<file path="src/rtl/sm83_alu_seq_if.sv">
// rtl/sm83_alu_seq_if.sv - request, ALU control and ALU status bundle for the sm83 ALU sequencer
interface sm83_alu_seq_if #(
  parameter int ALU_WIDTH = 4
) ();
  localparam int W = 2 * ALU_WIDTH;

  logic         start;
  logic [3:0]   op;
  logic [W-1:0] opa;
  logic [W-1:0] opb;
  logic         c_in;
  logic         busy;
  logic         done;
  logic         result_we;
  logic [3:0]   flags;
  logic [W-1:0] alu_din;
  logic         load_a, load_b, load_b_zero, shift_l, shift_r, shift_in, carry_in;
  logic         result_oe, shift_oe, no_carry_out, force_carry, ignore_carry;
  logic         negate, op_low, op_b_high;
  logic         alu_carry, alu_zero, shift_dbh, shift_dbl;

  modport slave (
    input  start, op, opa, opb, c_in, alu_carry, alu_zero, shift_dbh, shift_dbl,
    output busy, done, result_we, flags, alu_din,
    output load_a, load_b, load_b_zero, shift_l, shift_r, shift_in, carry_in,
    output result_oe, shift_oe, no_carry_out, force_carry, ignore_carry,
    output negate, op_low, op_b_high
  );

  modport master (
    output start, op, opa, opb, c_in, alu_carry, alu_zero, shift_dbh, shift_dbl,
    input  busy, done, result_we, flags, alu_din,
    input  load_a, load_b, load_b_zero, shift_l, shift_r, shift_in, carry_in,
    input  result_oe, shift_oe, no_carry_out, force_carry, ignore_carry,
    input  negate, op_low, op_b_high
  );
endinterface

</file>
<file path="src/rtl/sm83_alu_seq.sv">
// rtl/sm83_alu_seq.sv - sequencer driving the split-nibble sm83 ALU and collecting Z/N/H/C
module sm83_alu_seq #(
  parameter int ALU_WIDTH = 4
) (
  input logic           clk,
  input logic           reset,
  sm83_alu_seq_if.slave bus
);
  localparam int W = 2 * ALU_WIDTH;

  localparam logic [3:0] OP_ADD = 4'd0, OP_ADC = 4'd1, OP_SUB = 4'd2, OP_SBC = 4'd3;
  localparam logic [3:0] OP_AND = 4'd4, OP_XOR = 4'd5, OP_OR  = 4'd6, OP_CP  = 4'd7;
  localparam logic [3:0] OP_INC = 4'd8, OP_DEC = 4'd9, OP_RLC = 4'd10, OP_RRC = 4'd11;
  localparam logic [3:0] OP_RL  = 4'd12, OP_RR = 4'd13;

  typedef enum logic [2:0] {S_IDLE, S_LDA, S_LDB, S_LO, S_HI, S_SH} state_t;

  state_t       state, state_nx;
  logic [3:0]   op_q;
  logic [W-1:0] opa_q, opb_q;
  logic         c_q, cy_lo;
  logic [3:0]   flags_q, flags_nx;

  logic is_sub, is_neg, is_incdec, is_logic, is_left;
  logic r_ctl, s_ctl, v_ctl;

  assign is_sub    = (op_q == OP_SUB) || (op_q == OP_SBC) || (op_q == OP_CP);
  assign is_neg    = is_sub || (op_q == OP_DEC);
  assign is_incdec = (op_q == OP_INC) || (op_q == OP_DEC);
  assign is_logic  = (op_q == OP_AND) || (op_q == OP_XOR) || (op_q == OP_OR);
  // Left shifts (RLC, RL, SLA) are the even codes of the shift group
  assign is_left   = ~op_q[0];
  assign r_ctl     = (op_q == OP_XOR) || (op_q == OP_OR);
  assign s_ctl     = (op_q == OP_AND);
  assign v_ctl     = (op_q == OP_OR);

  always_ff @(posedge clk) begin
    if (reset) begin
      state   <= S_IDLE;
      op_q    <= '0;
      opa_q   <= '0;
      opb_q   <= '0;
      c_q     <= 1'b0;
      cy_lo   <= 1'b0;
      flags_q <= '0;
    end else begin
      state <= state_nx;
      if (state == S_IDLE && bus.start) begin
        op_q  <= bus.op;
        opa_q <= bus.opa;
        opb_q <= bus.opb;
        c_q   <= bus.c_in;
      end
      if (state == S_LO) cy_lo <= bus.alu_carry;
      if (state == S_HI || state == S_SH) flags_q <= flags_nx;
    end
  end

  always_comb begin
    state_nx         = state;
    flags_nx         = flags_q;
    bus.busy         = (state != S_IDLE);
    bus.done         = 1'b0;
    bus.result_we    = 1'b0;
    bus.flags        = flags_q;
    bus.alu_din      = '0;
    bus.load_a       = 1'b0;
    bus.load_b       = 1'b0;
    bus.load_b_zero  = 1'b0;
    bus.shift_l      = 1'b0;
    bus.shift_r      = 1'b0;
    bus.shift_in     = 1'b0;
    bus.carry_in     = 1'b0;
    bus.result_oe    = 1'b0;
    bus.shift_oe     = 1'b0;
    bus.no_carry_out = 1'b0;
    bus.force_carry  = 1'b0;
    bus.ignore_carry = 1'b0;
    bus.negate       = 1'b0;
    bus.op_low       = 1'b0;
    bus.op_b_high    = 1'b0;
    case (state)
      S_IDLE: begin
        if (bus.start) state_nx = (bus.op >= OP_RLC) ? S_SH : S_LDA;
      end
      S_LDA: begin
        bus.alu_din  = opa_q;
        bus.shift_oe = 1'b1;
        bus.load_a   = 1'b1;
        state_nx     = S_LDB;
      end
      S_LDB: begin
        bus.alu_din      = is_incdec ? opa_q : opb_q;
        bus.shift_oe     = 1'b1;
        bus.load_b_zero  = is_incdec;
        bus.load_b       = ~is_incdec;
        state_nx         = S_LO;
      end
      S_LO: begin
        bus.op_low       = 1'b1;
        bus.negate       = is_neg;
        bus.no_carry_out = r_ctl;
        bus.force_carry  = s_ctl;
        bus.ignore_carry = v_ctl;
        case (op_q)
          OP_ADC:                bus.carry_in = c_q;
          OP_SBC:                bus.carry_in = ~c_q;
          OP_SUB, OP_CP, OP_INC,
          OP_AND:                bus.carry_in = 1'b1;
          default:               bus.carry_in = 1'b0;
        endcase
        state_nx = S_HI;
      end
      S_HI: begin
        // negate stays up so the high nibble of B is complemented as well
        bus.op_b_high    = 1'b1;
        bus.carry_in     = cy_lo;
        bus.negate       = is_neg;
        bus.no_carry_out = r_ctl;
        bus.force_carry  = s_ctl;
        bus.ignore_carry = v_ctl;
        bus.result_oe    = 1'b1;
        bus.done         = 1'b1;
        bus.result_we    = (op_q != OP_CP);
        if (is_logic)
          flags_nx = {bus.alu_zero, 1'b0, (op_q == OP_AND), 1'b0};
        else
          flags_nx = {bus.alu_zero, is_neg, cy_lo ^ is_neg,
                      is_incdec ? c_q : (bus.alu_carry ^ is_sub)};
        state_nx = S_IDLE;
      end
      S_SH: begin
        bus.alu_din   = opa_q;
        bus.shift_oe  = 1'b1;
        bus.result_we = 1'b1;
        bus.done      = 1'b1;
        bus.shift_l   = is_left;
        bus.shift_r   = ~is_left;
        case (op_q)
          OP_RLC:       bus.shift_in = opa_q[W-1];
          OP_RRC:       bus.shift_in = opa_q[0];
          OP_RL, OP_RR: bus.shift_in = c_q;
          default:      bus.shift_in = 1'b0;
        endcase
        flags_nx = {bus.alu_zero, 2'b00, is_left ? bus.shift_dbh : bus.shift_dbl};
        state_nx = S_IDLE;
      end
      default: state_nx = S_IDLE;
    endcase
  end
endmodule

</file>
<file path="src/flat_wrapper.sv">
// flat-port wrapper written by rule: the top's interface ports become plain ports
module sm83_alu_seq_flat 
#(
  parameter int ALU_WIDTH = 4
)
  (clk, reset, bus_start, bus_op, bus_opa, bus_opb, bus_c_in, bus_alu_carry, bus_alu_zero, bus_shift_dbh, bus_shift_dbl, bus_busy, bus_done, bus_result_we, bus_flags, bus_alu_din, bus_load_a, bus_load_b, bus_load_b_zero, bus_shift_l, bus_shift_r, bus_shift_in, bus_carry_in, bus_result_oe, bus_shift_oe, bus_no_carry_out, bus_force_carry, bus_ignore_carry, bus_negate, bus_op_low, bus_op_b_high);
  sm83_alu_seq_if #(.ALU_WIDTH(ALU_WIDTH)) bus_i ();
  input logic clk;
  input logic reset;
  input wire logic [$bits(bus_i.start)-1:0] bus_start;
  input wire logic [$bits(bus_i.op)-1:0] bus_op;
  input wire logic [$bits(bus_i.opa)-1:0] bus_opa;
  input wire logic [$bits(bus_i.opb)-1:0] bus_opb;
  input wire logic [$bits(bus_i.c_in)-1:0] bus_c_in;
  input wire logic [$bits(bus_i.alu_carry)-1:0] bus_alu_carry;
  input wire logic [$bits(bus_i.alu_zero)-1:0] bus_alu_zero;
  input wire logic [$bits(bus_i.shift_dbh)-1:0] bus_shift_dbh;
  input wire logic [$bits(bus_i.shift_dbl)-1:0] bus_shift_dbl;
  output wire logic [$bits(bus_i.busy)-1:0] bus_busy;
  output wire logic [$bits(bus_i.done)-1:0] bus_done;
  output wire logic [$bits(bus_i.result_we)-1:0] bus_result_we;
  output wire logic [$bits(bus_i.flags)-1:0] bus_flags;
  output wire logic [$bits(bus_i.alu_din)-1:0] bus_alu_din;
  output wire logic [$bits(bus_i.load_a)-1:0] bus_load_a;
  output wire logic [$bits(bus_i.load_b)-1:0] bus_load_b;
  output wire logic [$bits(bus_i.load_b_zero)-1:0] bus_load_b_zero;
  output wire logic [$bits(bus_i.shift_l)-1:0] bus_shift_l;
  output wire logic [$bits(bus_i.shift_r)-1:0] bus_shift_r;
  output wire logic [$bits(bus_i.shift_in)-1:0] bus_shift_in;
  output wire logic [$bits(bus_i.carry_in)-1:0] bus_carry_in;
  output wire logic [$bits(bus_i.result_oe)-1:0] bus_result_oe;
  output wire logic [$bits(bus_i.shift_oe)-1:0] bus_shift_oe;
  output wire logic [$bits(bus_i.no_carry_out)-1:0] bus_no_carry_out;
  output wire logic [$bits(bus_i.force_carry)-1:0] bus_force_carry;
  output wire logic [$bits(bus_i.ignore_carry)-1:0] bus_ignore_carry;
  output wire logic [$bits(bus_i.negate)-1:0] bus_negate;
  output wire logic [$bits(bus_i.op_low)-1:0] bus_op_low;
  output wire logic [$bits(bus_i.op_b_high)-1:0] bus_op_b_high;
  assign bus_i.start = bus_start;
  assign bus_i.op = bus_op;
  assign bus_i.opa = bus_opa;
  assign bus_i.opb = bus_opb;
  assign bus_i.c_in = bus_c_in;
  assign bus_i.alu_carry = bus_alu_carry;
  assign bus_i.alu_zero = bus_alu_zero;
  assign bus_i.shift_dbh = bus_shift_dbh;
  assign bus_i.shift_dbl = bus_shift_dbl;
  assign bus_busy = bus_i.busy;
  assign bus_done = bus_i.done;
  assign bus_result_we = bus_i.result_we;
  assign bus_flags = bus_i.flags;
  assign bus_alu_din = bus_i.alu_din;
  assign bus_load_a = bus_i.load_a;
  assign bus_load_b = bus_i.load_b;
  assign bus_load_b_zero = bus_i.load_b_zero;
  assign bus_shift_l = bus_i.shift_l;
  assign bus_shift_r = bus_i.shift_r;
  assign bus_shift_in = bus_i.shift_in;
  assign bus_carry_in = bus_i.carry_in;
  assign bus_result_oe = bus_i.result_oe;
  assign bus_shift_oe = bus_i.shift_oe;
  assign bus_no_carry_out = bus_i.no_carry_out;
  assign bus_force_carry = bus_i.force_carry;
  assign bus_ignore_carry = bus_i.ignore_carry;
  assign bus_negate = bus_i.negate;
  assign bus_op_low = bus_i.op_low;
  assign bus_op_b_high = bus_i.op_b_high;
  sm83_alu_seq #(.ALU_WIDTH(ALU_WIDTH)) u_core (.clk(clk), .reset(reset), .bus(bus_i));
endmodule
</file>
<file path="config.mk">
export PLATFORM = ihp-sg13g2
export DESIGN_NAME = sm83_alu_seq_flat
export DESIGN_NICKNAME = d
export VERILOG_FILES = /design/src/rtl/sm83_alu_seq_if.sv /design/src/rtl/sm83_alu_seq.sv /design/src/flat_wrapper.sv
export SDC_FILE = /design/constraint.sdc
export NUM_CORES = 1
export LEC_CHECK = 0
export BUFFER_PORTS_ARGS = -buffer_cell sg13g2_buf_2
export CAP_MARGIN = 20
export CORE_ASPECT_RATIO = 0.9
export CORE_MARGIN = 24
export CORE_UTILIZATION = 58
export CTS_CLUSTER_DIAMETER = 100
export CTS_CLUSTER_SIZE = 8
export DETAILED_ROUTE_END_ITERATION = 6
export GPL_TIMING_DRIVEN = 1
export MAX_ROUTING_LAYER = Metal4
export PLACE_DENSITY = 0.87
export SETUP_SLACK_MARGIN = 0.4
export SLEW_MARGIN = 20
export SYNTH_ARGS = -nofsm -noshare
export SYNTH_HDL_FRONTEND = slang
export SYNTH_SLANG_ARGS = --single-unit
</file>
<file path="constraint.sdc">
create_clock -name clk -period 2.7 [get_ports clk]
set_input_delay 0.135 -clock clk [delete_from_list [all_inputs] [get_ports clk]]
set_output_delay 0.135 -clock clk [all_outputs]
set_load 0.03 [all_outputs]
</file>
Yosys cells after proc, flatten, opt, wreduce, memory -nomap -nowiden

Cells that the tools add are included.

Register bits: 29
Output and inout bits: 30

Order comparisons: 1
Eq/ne operators: 20
Muxes and demuxes: 27
Bitwise gates (word level): 5
Reductions and logical operators: 19

Operators by type and width:

| kind                                                                    | count |
|---|---|
| 4-bit equality test, second input constant                              | 6 |
| 4-bit by 3-bit equality test with 1-bit output, second input constant   | 4 |
| 1-bit two-way mux                                                       | 16 |
| 8-bit case mux with 2 select lines                                      | 1 |
| 3-bit case mux with 4 select lines                                      | 1 |
| 3-bit two-way mux                                                       | 3 |
| 4-bit by 2-bit equality test with 1-bit output, second input constant   | 2 |
| 1-bit logical OR                                                        | 8 |
| 8-bit two-way mux                                                       | 1 |
| 4-bit case mux with 2 select lines                                      | 1 |
| 2-bit OR reduction                                                      | 4 |
| 3-bit by 2-bit equality test with 1-bit output, second input constant   | 2 |
| 3-bit equality test, second input constant                              | 2 |
| 1-bit case mux with 3 select lines                                      | 2 |
| 4-bit by 1-bit equality test with 1-bit output, second input constant   | 1 |
| 4-bit greater-or-equal comparator, second input constant                | 1 |
| 4-bit by 3-bit inequality test with 1-bit output, second input constant | 1 |
| 1-bit case mux with 2 select lines                                      | 2 |
| 4-bit OR reduction                                                      | 1 |
| 3-bit by 1-bit equality test with 1-bit output, second input constant   | 1 |
| 3-bit logical NOT                                                       | 1 |
| 1-bit inverter                                                          | 3 |
| 3-bit nonzero test                                                      | 1 |
| 3-bit OR reduction                                                      | 1 |
| 5 further kinds                                                         | 6 |

Logic depth before layout (Yosys ltp)

Gate-level depths: netlist (run 1).

Word-level depth: 7
Gate-level depth with buffers: 6

Worst setup path before layout (run 1)

OpenSTA, ideal clock, no wires.

Path kind: flip-flop to output port
Start point: register u_core.op_q[1]
End point: output port bus_shift_in
Data arrival time: 871 ps
Slack: 1694 ps
Stages on the path, launching flop included: 6
Path buffers: 1
Cell sequence: dfrbpq_1 > buf_1 > inv_1 > nor2_1 > a22oi_1 > nor3_1

Word-level cells in the longest chain between the ends: 4

Ends and longest elaborated chain:

| item                                   | line                | RTL |
|---|---|---|
| start: declaration                     | sm83_alu_seq.sv:19  | `logic [3:0] op_q;` |
| start signal: assignment               | sm83_alu_seq.sv:49  | `op_q <= bus.op;` |
| 4-bit equality test                    | sm83_alu_seq.sv:139 | `case (op_q)` |
| 2-bit OR reduction                     | sm83_alu_seq.sv:139 |  |
| 1-bit case mux with 3 select lines (*) | sm83_alu_seq.sv:139 |  |
| 1-bit two-way mux (*)                  | sm83_alu_seq.sv:82  | `case (state)` |
| end: declaration                       | flat_wrapper.sv:29  | `output wire logic [$bits(bus_i.shift_in)-1:0] bus_shift_in;` |

Mark *: on every way between the ends. The rest lies on a longest branch, timed or not.

Worst setup path in the final report (run 1)

Start point: register u_core.state[0]
End point: output port bus_alu_din[1]

Word-level cells in the longest chain between the ends: 3

Ends and longest elaborated chain:

| item                                                                                         | line               | RTL |
|---|---|---|
| start: declaration                                                                           | sm83_alu_seq.sv:18 | `state_t state, state_nx;` |
| start signal: assignment                                                                     | sm83_alu_seq.sv:47 | `state <= state_nx;` |
| 3-bit by 1-bit equality test with 1-bit output / 3-bit equality test (equally long branches) | sm83_alu_seq.sv:82 |  |
| 2-bit OR reduction (no source line)                                                          | -                  |  |
| 8-bit case mux with 2 select lines (*)                                                       | sm83_alu_seq.sv:82 |  |
| end: declaration                                                                             | flat_wrapper.sv:23 | `output wire logic [$bits(bus_i.alu_din)-1:0] bus_alu_din;` |

Marked as above.

==> results of run 1 <==
==> placed cells by master, fill, tap and decap left out, types with 8 or more instances in the layout <==
cell and n:
buf_2 57, nand2_1 33, dfrbpq_1 29, tiehi 29, nand2_2 22, a21oi_2 21
inv_1 20, buf_1 19, o21ai_1 16, nand3_1 13, nor2_1 11, buf_4 9
a21oi_1 8
==> cells by family after synthesis <==
| family | after synthesis | synth area share, % |
|---|---|---|
| mux | 2 | 1.05 |
| buf+inv | 33 | 9.57 |
| other cells | 1 | 0.209 |
| simple gates | 114 | 30.6 |
| flops | 29 | 40.9 |
| xor+xnor | 2 | 0.836 |
| compound gates | 50 | 16.8 |
==> through the flow <==
stage	cells	power, mW	hold WS (ps)	utilization [%]	area [sq um]
after floorplan	259	0.815	234	-	3670
after global placement	319	0.855	276	74.1	4090
after detailed placement	319	0.858	281	74.1	4090
after CTS	331	1.09	59.6	76.8	4240
after global routing	331	1.13	46.8	76.8	4240
final	331	1.09	70.9	76.8	4240
==> final cells by class <==
type | instances | area [sq um]
multi-input cells | 168 | 1710
flip-flops and latches | 29 | 1420
fillers | 268 | 1280
repair buffers | 76 | 655
tie cells | 29 | 210
clock buffers | 9 | 131
inverters | 17 | 92.5
clock inverters | 3 | 16.3
==> critical path: stages (launching register included) <==
cell and delay [ps]:
dfrbpq_1 230, buf_1 150, nor3_2 210, buf_1 200, nand3_1 140, o21ai_1 70
buf_2 140
==> worst max-delay path by stage <==
stage / startpoint / to / slack (ps) / depth (start not counted)
floorplan: u_core.op_q[1]$_SDFFE_PP0P_ / bus_shift_in / 1690 / 5
global placement: u_core.state[0]$_SDFFE_PP0P_ / bus_alu_din[1] / 1490 / 6
detailed placement: u_core.state[1]$_SDFFE_PP0P_ / u_core.opb_q[4]$_SDFFE_PP0P_ / 1420 / 7
CTS: u_core.state[0]$_SDFFE_PP0P_ / bus_alu_din[1] / 1210 / 6
global route: u_core.state[0]$_SDFFE_PP0P_ / bus_alu_din[1] / 1090 / 6
finish: u_core.state[0]$_SDFFE_PP0P_ / bus_alu_din[1] / 1200 / 6
==> power by group <==
part / internal (mW) / total, mW / switching [mW]
clock network: 0.125 / 0.232 / 0.107
logic: 0.0798 / 0.211 / 0.131
registers: 0.624 / 0.642 / 0.0177
==> per-layer routing <==
| layer | global-route usage (%) | share of wire [%] | vias up |
|---|---|---|---|
| Metal1 | - | - | 951 |
| Metal2 | 16.1 | 52 | 766 |
| Metal3 | 10.5 | 45 | 30 |
| Metal4 | 0 | 3.1 | 0 |
| Metal5 | - | 0 | - |
==> state kept, by name, indices dropped and copies added, names as in the netlist <==
register          cells
u_core.cy_lo          1
u_core.state          3
u_core.c_q            1
u_core.op_q           4
u_core.opa_q          8
u_core.opb_q          8
u_core.bus.flags      4
==> results.py, run 1 <==
metrics = {
    "floorplan": {
        "ioPinCount": 58,
        "fp.coreArea_sq_um": 5520,
        "chipHeight_um": 121,
        "rows": 18,
        "tap_cells": 0,
        "die_area_sq_um": 15700,
        "start_util_pct": 62.9,
        "dieWidth_um": 130,
    },
    "grt": {
        "antenna_found_initial": 0,
        "grt_pass1_vias": 1762,
        "grt_pass1_wl_um": 10900,
        "grt_usage_pct": 9.02,
        "grt_overflow": 0,
        "grt_max_degree": 9,
    },
    "setup_path": {
        "worstPathRequired_ps": 2570,
        "r2r_slack_ps": 1410,
        "ff2ff_path_depth": 7,
        "cp.arrival_ps": 1360,
        "r2r_end": "u_core.opb_q[4]$_SDFFE_PP0P_",
        "r2r-start": "u_core.state[1]$_SDFFE_PP0P_",
        "start_kind": "flop",
        "crit_type": "reg2out",
        "end_kind": "primary output",
        "cp_max_fo": 8,
    },
    "drt": {
        "antenna_left": 0,
        "post_drt_via_cell_ratio": 5.28,
        "wl_metal4_um": 220,
        "drtIter0Drc": 100,
        "wire_per_inst_um": 21.6,
        "dr.pass1.iters": 4,
        "drt-metal2-wl_um": 3730,
        "vias": 1747,
        "wl_metal3_um": 3200,
        "drc": 0,
        "wl_um": 7150,
    },
    "cells_and_area": {
        "area_growth_syn_to_layout_pct": 22.1,
        "post_route_cells_drive_above_1_share_pct": 34.7,
        "finish.net_count": 358,
        "insertedDiodeCount": 0,
    },
    "place": {
        "port_buffers": 57,
        "dp_hpwl_um": 5870,
        "place_ws_ps": 1420,
        "gp_congestion": 0.591,
    },
    "clock_tree": {
        "cts.root.buffer_cell": "buf_4",
        "htree_num_levels": 3,
        "cts_hold_buffers": 0,
        "postCtsSetupBuffers": 0,
        "cts_tree": "done",
        "clkTransAtPathRegs_ps": 40,
        "clock_sinks": 29,
        "cts_buffers": 9,
        "ctsResizeCount": 0,
        "clk_latency_ps": 230,
        "cts_max_path_buffers": 2,
    },
    "power": {
        "vdd_drop_max_v": 0.00335,
        "powerDensity_nw_per_um2": 256,
        "p_leak_nw": 103,
    },
    "run": {
        "maxCapViolCount": 0,
    },
    "synth": {
        "syn_area_sq_um": 3470,
        "synth_top_cells_by_count": "nand2_1, dfrbpq_1, nand2_2",
        "synthCells": 231,
        "yosysWarningCount": 1,
        "yosys.area.top_type_share_pct": 40.9,
        "synth_flop_cell": "dfrbpq_1",
        "ys_seq_elements": 29,
        "ys_types": 32,
        "yosysMostFrequentCell": "nand2_1",
        "ys_top_cells_by_area": "dfrbpq_1, a21oi_2, nand2_1, nand2_2, o21ai_1",
        "synth_top_area_cell": "dfrbpq_1",
        "avgSynthCellArea_sq_um": 15.0,
        "yosysSeqAreaShare_pct": 40.9,
    },
    "timing": {
        "final.setup.worst_slack_ps": 1200,
        "slew_headroom_pct": 88.1,
        "report.final.slew_viol_count": 0,
        "rsz0062_at_grt": "no",
        "tightestPinTransition_ps": 299,
        "timing.fmax_mhz": 668,
        "hold_viol": 0,
        "drv_fanout": 0,
        "finalSetupViolCount": 0,
        "clock_skew_ps": 6.46,
        "final.setup.tns_ps": 0,
        "period_needed_ps": 1500,
        "fin_crit_sh_pct": 55.4,
    },
    "worst_hold_path": {
        "hold_depth": 3,
        "worst_hold_path_type": "in2reg",
        "min_from": "bus_opb[0]",
        "worstHoldEndpoint": "u_core.opb_q[0]$_SDFFE_PP0P_",
    },
    "outcome": {
        "status": "finished clean",
    },
}
No activity file was read; power rests on OpenSTA's default activity.
==> inputs of run 2 (changes only) <==
ABC_AREA = 1   (was not set)
CORE_UTILIZATION = 51   (was 58)
PLACE_DENSITY = 0.81   (was 0.87)
clock period = 1.56 ns   (was 2.7 ns; I/O delays follow)
==> results.py, run 2 <==
metrics = {
    "timing": {
        "clock_skew_ps": 3.91,
        "tightestPinTransition_ps": 157,
        "timing.fmax_mhz": 861,
        "rsz0062_at_grt": "yes",
        "fin_crit_sh_pct": 74.5,
        "report.final.slew_viol_count": 0,
        "drv_fanout": 0,
        "hold_viol": 0,
        "period_needed_ps": 1160,
        "finalSetupViolCount": 0,
        "final.setup.tns_ps": 0,
        "slew_headroom_pct": 93.7,
    },
    "setup_path": {
        "start_kind": "flop",
        "crit_slowest_cell": "dfrbpq_2",
        "worstPathRequired_ps": 1480,
        "end_kind": "primary output",
        "cp.arrival_ps": 1080,
        "critPathMaxStageDelay_ps": 200,
        "crit_type": "reg2out",
        "cp_max_fo": 8,
        "worstPathCellList": "nor2_2, nand2_2, o21ai_1, buf_4, nand2_1, o21ai_1, buf_2",
        "cp_common_cell": "o21ai_1",
    },
    "drt": {
        "post_drt_via_cell_ratio": 5.11,
        "wire_per_inst_um": 20.4,
        "dr.pass1.iters": 4,
        "drc": 0,
        "antenna_left": 0,
        "wl_um": 6650,
        "vias": 1667,
        "drtIter0Drc": 54,
    },
    "synth": {
        "synth_flop_cell": "dfrbpq_1",
        "synth_top_area_cell": "dfrbpq_1",
        "yosysSeqAreaShare_pct": 49.0,
        "synth_xor_area_share_pct": 1.00,
        "yosys.area.top_type_share_pct": 49.0,
        "synth_top_cells_by_count": "o21ai_1, a21oi_1, inv_1",
        "synth_compound_area_share_pct": 23.0,
        "synthCells": 206,
        "avgSynthCellArea_sq_um": 14.1,
        "yosys.area_share.simple_pct": 16.9,
        "syn_area_sq_um": 2900,
        "muxShareOfSynthArea_pct": 0,
        "ys_top_cells_by_area": "dfrbpq_1, o21ai_1, a21oi_1, inv_1, nand2_1",
        "ys_types": 25,
        "yosysWarningCount": 1,
        "yosysMostFrequentCell": "o21ai_1",
        "synth_comb_area_leader": "compound AO/OA/AOI/OAI gates",
        "ys_seq_elements": 29,
    },
    "clock_tree": {
        "clk_latency_ps": 210,
        "cts.root.buffer_cell": "buf_4",
        "htree_num_levels": 3,
        "cts_max_path_buffers": 2,
        "clock_sinks": 29,
        "cts_tree": "done",
        "cts_buffers": 9,
        "clkTransAtPathRegs_ps": 40,
    },
    "worst_hold_path": {
        "worst_hold_path_type": "in2reg",
    },
    "cells_and_area": {
        "final_cell_mix": "buf_2, o21ai_1, a21oi_1, inv_1, tiehi",
        "layout_commonest_cell": "buf_2",
        "finish.net_count": 353,
        "area_growth_syn_to_layout_pct": 39.0,
        "post_route_cells_drive_above_1_share_pct": 33.4,
        "finalNonFillerCells": 326,
        "reg_top3": "u_core.opa_q: 8 flops, u_core.opb_q: 8 flops",
        "insertedDiodeCount": 0,
    },
    "place": {
        "gp_congestion": 0.609,
        "numPlacedInstances": 293,
        "port_buffers": 57,
        "dp_hpwl_um": 5260,
    },
    "power": {
        "p_switching_mw": 0.508,
        "switching_share_pct": 25.2,
        "vdd_drop_max_v": 0.00575,
        "power_frac_seq_pct": 58.3,
        "combPwrFrac_pct": 22.2,
        "p_leak_nw": 107,
        "powerDensity_nw_per_um2": 500,
        "finalPower_mw": 2.02,
        "p_int_mw": 1.51,
        "clkPwrFrac_pct": 19.5,
    },
    "grt": {
        "grt_pass1_vias": 1654,
        "grt_pass1_wl_um": 9870,
        "grt_usage_pct": 8.27,
        "grt_max_degree": 9,
        "grt_overflow": 0,
        "antenna_found_initial": 0,
    },
    "floorplan": {
        "fp.coreArea_sq_um": 5390,
        "start_util_pct": 53.8,
        "dieWidth_um": 127,
        "chipHeight_um": 120,
        "ioPinCount": 58,
        "die_area_sq_um": 15200,
        "rows": 18,
        "tap_cells": 0,
    },
    "run": {
        "maxCapViolCount": 0,
    },
    "outcome": {
        "status": "finished clean",
    },
}
[run 2: worst paths after layout]
check	depth (start not counted)	endpoint	slack, ps	startpoint
max reg2reg	8	u_core.opa_q[1]$_SDFFE_PP0P_	470	u_core.state[0]$_SDFFE_PP0P_
min reg2reg	2	u_core.opa_q[4]$_SDFFE_PP0P_	290	u_core.opa_q[4]$_SDFFE_PP0P_
min	3	u_core.bus.flags[3]$_SDFFE_PP0P_	30	bus_alu_zero
max	7	bus_alu_din[3]	400	u_core.state[0]$_SDFFE_PP0P_
[run 2: per-layer routing]
layer	share of wire [%]	track usage [%]	routed length [um]
Metal4	3.9	0	258
Metal5	0	-	0
Metal3	42	9.32	2790
Metal2	54	15.2	3600
[run 2: power by group through the flow]
stage	Sequential, mW	Combinational [mW]	Clock (mW)
after global placement	1.18	0.394	0
after detailed placement	1.18	0.399	0
after global routing	1.18	0.498	0.442
after floorplan	1.17	0.273	0
final	1.18	0.447	0.393
after CTS	1.17	0.418	0.403
[run 2: area by class of cell]
| class | instances | area [sq um] |
|---|---|---|
| clock buffer | 9 | 131 |
| clock inverter | 3 | 16.3 |
| fill | 264 | 1360 |
| inverter | 36 | 218 |
| multi-input combinational | 132 | 1260 |
| sequential | 29 | 1430 |
| tie | 29 | 210 |
| timing repair buffer | 88 | 762 |
[run 2: per-stage QoR]
stage	hold slack [ps]	util, %	area [sq um]	setup slack (ps)
floorplan	131	-	3130	390
global placement	222	67.6	3650	399
detailed placement	227	67.6	3650	375
CTS	27.8	72.1	3890	397
global route	17.2	74.8	4030	322
finish	33.1	74.8	4030	399
[run 2: kinds of logic after synthesis]
logic type / after synthesis
AND/OR/NAND/NOR: 58
flip-flops: 29
other: 1
AO/OA/AOI/OAI: 72
buffers and inverters: 44
XOR/XNOR: 2
[run 2: critical path, delay by kind of cell, from the launching register on]
kind                   cells  cell delay (ps)
AOI/OAI and AO/OA          2              160
buffers and inverters      2              290
DFF                        1              200
and+or+nand+nor            3              230
[run 2: repair_timing]
item | CTS | global route
pin swaps | 2 | 9
endpoints found under the setup margin | 18 | 20
gates resized for setup | 16 | 10
endpoints found under the hold margin | 1 | 0
hold buffers | 1 | 0
setup buffers | 5 | 15
==> inputs of run 3 (changes only) <==
ABC_AREA = 0   (was 1)
CORE_UTILIZATION = 54   (was 51)
PLACE_DENSITY = 0.82   (was 0.81)
clock period = 1.1 ns   (was 1.56 ns; I/O delays follow)
==> results.py, run 3 (synthesis gave the netlist of run 1 again) <==
metrics = {
    "clock_tree": {
        "clk_latency_ps": 240,
        "clock_sinks": 29,
        "htree_num_levels": 3,
        "cts_max_path_buffers": 2,
        "clkTransAtPathRegs_ps": 40,
        "cts.root.buffer_cell": "buf_4",
        "cts_buffers": 9,
        "cts_tree": "done",
    },
    "timing": {
        "report.final.slew_viol_count": 0,
        "hold_viol": 0,
        "finalSetupViolCount": 46,
        "drv_fanout": 0,
        "final.setup.worst_slack_ps": -200,
        "timing.fmax_mhz": 769,
        "slew_headroom_pct": 89.5,
        "clock_skew_ps": 9.78,
        "period_needed_ps": 1300,
        "tightestPinTransition_ps": 264,
        "final.setup.tns_ps": -3370,
        "rsz0062_at_grt": "yes",
        "holdWs_ps": 39.3,
        "fin_crit_sh_pct": 118,
    },
    "setup_path": {
        "cp_max_fo": 3,
        "crit_slowest_cell": "dfrbpq_2",
        "worstPathRequired_ps": 1040,
        "crit_type": "reg2out",
        "cp.arrival_ps": 1240,
        "r2r_slack_ps": -70,
        "cp_common_cell": "buf_2",
        "critPathMaxStageDelay_ps": 210,
        "start_kind": "flop",
        "end_kind": "primary output",
        "worstPathCellList": "buf_2, buf_2, nand2b_2, o21ai_1, nand2_2, buf_1, nor2b_2, buf_8",
    },
    "drt": {
        "wire_per_inst_um": 32.3,
        "drc": 0,
        "wl_um": 13400,
        "antenna_left": 0,
        "post_drt_via_cell_ratio": 6.32,
        "vias": 2622,
        "dr.pass1.iters": 5,
        "drtIter0Drc": 249,
    },
    "cells_and_area": {
        "final_cell_mix": "buf_2, buf_1, nand2_2, tiehi, buf_8",
        "fin_util_pct": 94.7,
        "regArea_sq_um": 1430,
        "layout_commonest_cell": "buf_2",
        "multi_input_area_sq_um": 1860,
        "reg_top3": "u_core.opa_q: 8 flops, u_core.opb_q: 8 flops",
        "fill_cells": 110,
        "area_growth_syn_to_layout_pct": 65.6,
        "insertedDiodeCount": 0,
        "finalNonFillerCells": 415,
        "post_route_cells_drive_above_1_share_pct": 46.7,
        "finish.net_count": 439,
    },
    "place": {
        "port_buffers": 57,
        "gp_congestion": 0.623,
        "dp_hpwl_um": 6190,
        "numPlacedInstances": 327,
    },
    "run": {
        "maxCapViolCount": 0,
    },
    "grt": {
        "grt_pass1_vias": 2313,
        "grt_usage_pct": 12.8,
        "grt_pass1_wl_um": 16900,
        "grt_max_degree": 9,
        "antenna_found_initial": 0,
        "grt_overflow": 0,
    },
    "outcome": {
        "violations": "negative setup slack",
        "status": "complete, but fails checks",
    },
    "floorplan": {
        "chipHeight_um": 124,
        "tap_cells": 0,
        "dieWidth_um": 133,
        "ioPinCount": 58,
        "fp.coreArea_sq_um": 6070,
        "die_area_sq_um": 16400,
        "rows": 19,
        "start_util_pct": 57.2,
    },
    "power": {
        "powerDensity_nw_per_um2": 555,
        "p_leak_nw": 98.5,
        "vdd_drop_max_v": 0.00914,
    },
    "worst_hold_path": {
        "worst_hold_path_type": "in2reg",
    },
}
-- run 3: power breakdown --
group	total [mW]	switching [mW]	internal (mW)
sequential	1.59	0.0537	1.54
combinational	0.934	0.491	0.443
clock	0.666	0.328	0.338
-- run 3: per-stage QoR --
stage | setup WS, ps | cell area (sq um) | total power [mW]
floorplan | 196 | 3780 | 2.02
global placement | 117 | 4230 | 2.13
detailed placement | 75.8 | 4230 | 2.14
CTS | -34.4 | 5480 | 2.98
global route | -247 | 5750 | 3.29
finish | -200 | 5750 | 3.19
-- run 3: layout make-up --
cell class	instances	share of cell area, %
Clock buffer	12	2.65
Tie cell	29	3.66
Sequential cell	29	24.9
Clock inverter	3	0.284
Inverter	17	1.99
Timing Repair Buffer	157	34.2
Multi-Input combinational cell	168	32.3
-- run 3: path summary, 6_finish.rpt --
kind	start	end	cells after the start
setup / recovery	u_core.state[2]$_SDFFE_PP0P_	bus_force_carry	8
hold / removal	reset	u_core.op_q[2]$_SDFFE_PP0P_	2
setup reg to reg	u_core.state[2]$_SDFFE_PP0P_	u_core.op_q[0]$_SDFFE_PP0P_	8
hold reg to reg	u_core.bus.flags[1]$_SDFFE_PP0P_	u_core.bus.flags[1]$_SDFFE_PP0P_	2
-- run 3: critical path, delay by kind of cell, from the launching register on --
family,cells,cell delay (ps)
AOI/OAI and AO/OA,1,160
DFF,1,210
and+or+nand+nor,3,250
buffers and inverters,4,390
-- run 3: repair_timing --
item,in CTS,in global routing
hold buffers,23,0
hold endpoints to repair,23,0
pin swaps,24,16
gates resized for setup,75,31
setup endpoints to repair,53,55
setup buffers,38,12
-- run 3: per-layer routing --
metal	routed length (um)	vias to the layer above	global-route usage, %
Metal5	0	-	-
Metal4	2010	0	0.527
Metal3	4950	295	12.1
Metal2	6460	1203	26.0
Metal1	-	1124	-
